**src/rtl/perm_pkg.sv**
```systemverilog
// Shared constants and types for the SHA-3 permutation datapath: lane/chunk
// geometry, the feeder FSM encoding and the 1600-bit state type.
package perm_pkg;

  localparam int LANE_W  = 64;
  localparam int NLANES  = 25;
  localparam int CHUNK_W = 200;
  localparam int NCHUNKS = 8;
  localparam int STATE_W = 1600;

  localparam int LCNT_W = 5;
  localparam int CCNT_W = 3;

  localparam logic [LCNT_W-1:0] LAST_LANE = LCNT_W'(NLANES - 1);

  typedef enum logic {
    FILL = 1'b0,
    EMIT = 1'b1
  } feed_state_e;

  typedef logic [STATE_W-1:0] state_t;

  // Chunk k is the plain bit slice [200k+199:200k]; lanes may straddle chunks.
  function automatic logic [CHUNK_W-1:0] chunk_sel(input state_t s,
                                                   input logic [CCNT_W-1:0] k);
    return s[CHUNK_W*k +: CHUNK_W];
  endfunction

endpackage

```
**src/rtl/perm_lane_feeder.sv**
```systemverilog
// Packs a 64-bit lane stream into a 1600-bit state and replays it to the
// permutation engine as eight 200-bit chunks (dix/din/pushin).
module perm_lane_feeder
  import perm_pkg::*;
(
  input  logic               clk,
  input  logic               reset,
  input  logic [LANE_W-1:0]  lane,
  input  logic               lane_valid,
  input  logic               lane_last,
  output logic               lane_ready,
  output logic [CCNT_W-1:0]  dix,
  output logic [CHUNK_W-1:0] din,
  output logic               pushin,
  output logic               busy
);

  // Handshake: a lane transfers on a posedge where lane_valid && lane_ready.
  // While lane_ready is low the source must hold lane/lane_last unchanged.
  // pushin has no backpressure: one chunk per cycle for eight cycles.

  feed_state_e        state_q, state_d;
  logic [LCNT_W-1:0]  lane_cnt_q, lane_cnt_d;
  logic [CCNT_W-1:0]  chunk_cnt_q, chunk_cnt_d;
  state_t             buf_q, buf_d;
  logic               pushin_d;
  logic [CCNT_W-1:0]  dix_d;
  logic [CHUNK_W-1:0] din_d;

  assign lane_ready = (state_q == FILL);
  assign busy       = (state_q == EMIT);

  always_comb begin
    state_d     = state_q;
    lane_cnt_d  = lane_cnt_q;
    chunk_cnt_d = chunk_cnt_q;
    buf_d       = buf_q;
    pushin_d    = 1'b0;
    dix_d       = '0;
    din_d       = '0;
    case (state_q)
      FILL: begin
        if (lane_valid) begin
          buf_d[LANE_W*lane_cnt_q +: LANE_W] = lane;
          lane_cnt_d = lane_cnt_q + LCNT_W'(1);
          // Chunk 0 leaves on the completing edge so the burst lines up
          // with lane_ready dropping; it must include the lane just taken.
          if (lane_last || (lane_cnt_q == LAST_LANE)) begin
            state_d     = EMIT;
            pushin_d    = 1'b1;
            din_d       = chunk_sel(buf_d, CCNT_W'(0));
            chunk_cnt_d = CCNT_W'(1);
          end
        end
      end
      EMIT: begin
        if (chunk_cnt_q != '0) begin
          pushin_d    = 1'b1;
          dix_d       = chunk_cnt_q;
          din_d       = chunk_sel(buf_q, chunk_cnt_q);
          chunk_cnt_d = chunk_cnt_q + CCNT_W'(1);
        end else begin
          // Counter wrapped after chunk 7: clear so short blocks zero-pad.
          state_d    = FILL;
          buf_d      = '0;
          lane_cnt_d = '0;
        end
      end
      default: state_d = FILL;
    endcase
  end

  always_ff @(posedge clk) begin
    if (!reset) begin
      state_q     <= FILL;
      lane_cnt_q  <= '0;
      chunk_cnt_q <= '0;
      buf_q       <= '0;
      pushin      <= 1'b0;
      dix         <= '0;
      din         <= '0;
    end else begin
      state_q     <= state_d;
      lane_cnt_q  <= lane_cnt_d;
      chunk_cnt_q <= chunk_cnt_d;
      buf_q       <= buf_d;
      pushin      <= pushin_d;
      dix         <= dix_d;
      din         <= din_d;
    end
  end

endmodule
```
**config.mk**
```make
export PLATFORM = asap7
export DESIGN_NAME = perm_lane_feeder
export DESIGN_NICKNAME = d
export VERILOG_FILES = /design/src/rtl/perm_pkg.sv /design/src/rtl/perm_lane_feeder.sv
export SDC_FILE = /design/constraint.sdc
export NUM_CORES = 2
export LEC_CHECK = 0
export BUFFER_PORTS_ARGS = -buffer_cell BUFx2_ASAP7_75t_R
export CELL_PAD_IN_SITES_DETAIL_PLACEMENT = 2
export CELL_PAD_IN_SITES_GLOBAL_PLACEMENT = 2
export CORE_MARGIN = 0.5
export CORE_UTILIZATION = 25
export CORNER = WC
export DETAILED_ROUTE_END_ITERATION = 12
export GPL_TIMING_DRIVEN = 0
export PLACE_DENSITY_LB_ADDON = 0.1
export RECOVER_POWER = 100
export SYNTH_ARGS = -nofsm -noshare
export SYNTH_HDL_FRONTEND = slang
export SYNTH_SLANG_ARGS = --single-unit
```
**constraint.sdc**
```tcl
# times in ps, capacitances in fF
create_clock -name clk -period 505 [get_ports clk]
set_input_delay 0 -clock clk [delete_from_list [all_inputs] [get_ports clk]]
set_output_delay 0 -clock clk [all_outputs]
set_load 0.5 [all_outputs]
```
==> impl_metrics.ini <==
[logic_synthesis]
yosys.area.top_type = DFFHQNx1
synth_most_common_cell = DFFHQNx1
netlist_area_mm2 = 0.00132
ys_async_sr_fraction = 0
ys_warn_count = 1
ys_seq_area_frac = 0.399
synth_ff_type = DFFHQNx1
yosys-top-cells-count = DFFHQNx1, BUFx2, INVx1, AO32x1, AND2x2
postSynthAreaPerCell_um2 = 0.119
syn_inst = 11100
synth-seq-cells = 1812
syn-num-nets = 11200
synthTopCellsByArea = DFFHQNx1, AO32x1, BUFx2
synth_cell_types = 35
synth_top_cell_area_share = 0.399

[power_and_ir_drop]
p_leak_nw = 22800
power_frac_comb = 0.143
p_per_area_mw_per_mm2 = 5670
p_int_w = 0.00623
swShare = 0.265
seqPwrFrac = 0.400
irDropWorstVdd_mv = 3.57
pwr-share-clk = 0.457
total_power_w = 0.00851
power_switching_w = 0.00226

[route]
detail_route.vias_per_cell = 9.99
wl_per_cell_um = 6.73
dr.pass1.iters = 6
drc_errors = 0
drt_iter0_markers = 3205
dr_total_vias = 127000
routed_wirelength_um = 85500
final_antenna_net_count = 0

[placement]
gp_congestion = 0.641
io_buffer_count = 262
placed_cells = 12200
dp_hpwl_um = 59100

[worst_setup_path]
cp_slowest_cell = DFFHQNx1
rr_startpoint = chunk_cnt_q[1]
cp_top_family = buffers and inverters
cp-end-kind = flip-flop
cp-start-kind = flip-flop
cp_num_buf_inv = 5
crit_start = chunk_cnt_q[1]
crit_top_cell = BUFx2
crit_required_ps = 684
path_class = reg2reg
cp_cell_sequence = BUFx6f > INVx2 > BUFx3 > BUFx2 > OA211x2 > OR3x1 > AO32x1 > BUFx2
cp.arrival_ps = 745
cp_max_fo = 10
slowest_delay_ps = 81

[sta]
final_max_slew_viol_count = 7
period_needed_ps = 567
worstMarginPinSlew_ps = 327
timing.final.hold_violations = 0
rsz0062_at_grt = true
fin_ws_ps = -61.7
fmax_ghz = 1.76
finalSetupTns_ps = -46946
hold_ws_ps = 7.85
setup_violations = 1666
relSlewSlack = -0.0218
fin_skew_ps = 25.1
fin_crit_sh = 1.12

[global_route]
grt_pass1_wl_um = 103000
grt_pass1_vias = 99900
grt-ovfl-total = 0
grt_max_degree = 22
track_usage = 0.179

[cts]
cts_sinks = 1812
tritoncts = built
numCtsBuffers = 124
clock_latency_ps = 198
path_clk_slew_ps = 22
ctsLongestPathBuffers = 4
cts_max_level = 3
root_buffer = BUFx16f

[worst_hold_path]
holdCritPathClass = in2reg
min_from = lane[32]

[floorplanning]
die-height_um = 73.7
core_area_mm2 = 0.00528
io_pins = 274
num_rows = 269
start_util = 0.251
die_x_um = 73.7
die_area_mm2 = 0.00544

[finish]
drive_gt1_frac = 0.400
n_antenna_cell = 0
area_growth_pct = 13.5
nets = 11900
final_cells = 12700

[run_status]
outcome = complete, but fails checks
violations = max-slew violations, negative setup slack

[flow_run]
drv_cap = 0
[per-layer routing]
layer / global-route usage / up-vias / wire length, um
M7: 0.00321 / - / 166
M6: 0.00169 / 21 / 114
M5: 0.0604 / 70 / 4650
M4: 0.0910 / 1486 / 10900
M3: 0.343 / 10400 / 38200
M2: 0.384 / 76100 / 31500
M1: - / 38800 / -
[per-stage QoR]
| step | instance area [um2] | util | setup WS (ps) |
|---|---|---|---|
| 2_1_floorplan | 1320 | - | 20.4 |
| 3_3_place_gp | 1370 | 0.259 | -231 |
| 3_5_place_dp | 1370 | 0.260 | -235 |
| 4_1_cts | 1490 | 0.282 | -42.6 |
| 5_1_grt | 1500 | 0.284 | -50.9 |
| 6_report | 1500 | 0.284 | -61.7 |
[final timing paths]
| path | end | slack [ps] | depth (start not counted) |
|---|---|---|---|
| worst max-delay path | din[162] | -62 | 8 |
| worst min-delay path | buf_q[1184] | 8 | 4 |
| worst max register to register | din[162] | -62 | 8 |
| worst min register to register | buf_q[1509] | 95 | 2 |
[worst register-to-register path: stages (launching register included)]
cell      delay [ps]
DFFHQNx1          81
BUFx6f            41
INVx2             28
BUFx3             72
BUFx2            100
OA211x2           75
OR3x1             57
AO32x1            65
BUFx2             39
[kinds of logic after synthesis]
kind of cell              after synthesis  share of synthesized area
buffers and inverters                3382                      0.152
DFF                                  1812                      0.399
and+or+nand+nor                      3005                      0.200
xor gates and xnor gates                2                   0.000243
AOI/OAI and AO/OA                    2889                      0.248
[placed cells by master (no fill, tap or decap), types with 7 or more instances in the layout]
| cell type | instances |
|---|---|
| AND2x2 | 1093 |
| AND3x1 | 279 |
| AND4x1 | 21 |
| AO21x1 | 267 |
| AO22x1 | 72 |
| AO32x1 | 1327 |
| AOI21x1 | 12 |
| BUFx10 | 29 |
| BUFx12 | 14 |
| BUFx12f | 80 |
| BUFx16f | 10 |
| BUFx2 | 1760 |
| BUFx24 | 137 |
| BUFx3 | 244 |
| BUFx4 | 7 |
| BUFx4f | 106 |
| BUFx5 | 7 |
| BUFx6f | 150 |
| DFFHQNx1 | 1811 |
| INVx1 | 1603 |
| INVx3 | 17 |
| INVx5 | 11 |
| INVx6 | 7 |
| NAND2x1 | 867 |
| NOR2x1 | 142 |
| NOR2x2 | 9 |
| OA211x2 | 868 |
| OA21x2 | 147 |
| OAI21x1 | 189 |
| OR2x2 | 11 |
| OR3x1 | 532 |
| OR4x1 | 7 |
[cell type report]
cell class / count / area (um2)
Sequential cell: 1812 / 528
Timing Repair Buffer: 645 / 61.4
Buffer: 1711 / 148
Clock buffer: 188 / 69.2
Tap cell: 809 / 23.6
Clock inverter: 37 / 4.40
Inverter: 1611 / 70.7
Multi-Input combinational cell: 5896 / 595
Fill cell: 27800 / 3780
[sequential cells by signal (all words and copies together) (netlist names)]
| register | cells |
|---|---|
| buf_q | 1600 |
| busy | 1 |
| dix | 3 |
| chunk_cnt_q | 3 |
| lane_cnt_q | 5 |
| din | 200 |
[repair_timing]
item                                    in CTS  in global routing
pin swaps                                   73                 14
gates resized for setup                    849                190
hold endpoints to repair                   501                 15
hold buffers                               181                  6
setup buffers                              106                 15
endpoints found under the setup margin    1808               1728
gates cloned                                23                  8
[power groups by stage]
stage          sequential, W  clock [W]  combinational (W)
2_1_floorplan        0.00351          0           0.000589
3_3_place_gp         0.00352          0            0.00104
3_5_place_dp         0.00352          0            0.00105
4_1_cts              0.00341    0.00388            0.00117
5_1_grt              0.00340    0.00399            0.00123
6_report             0.00340    0.00389            0.00122
(Power assumes the default switching activity.)
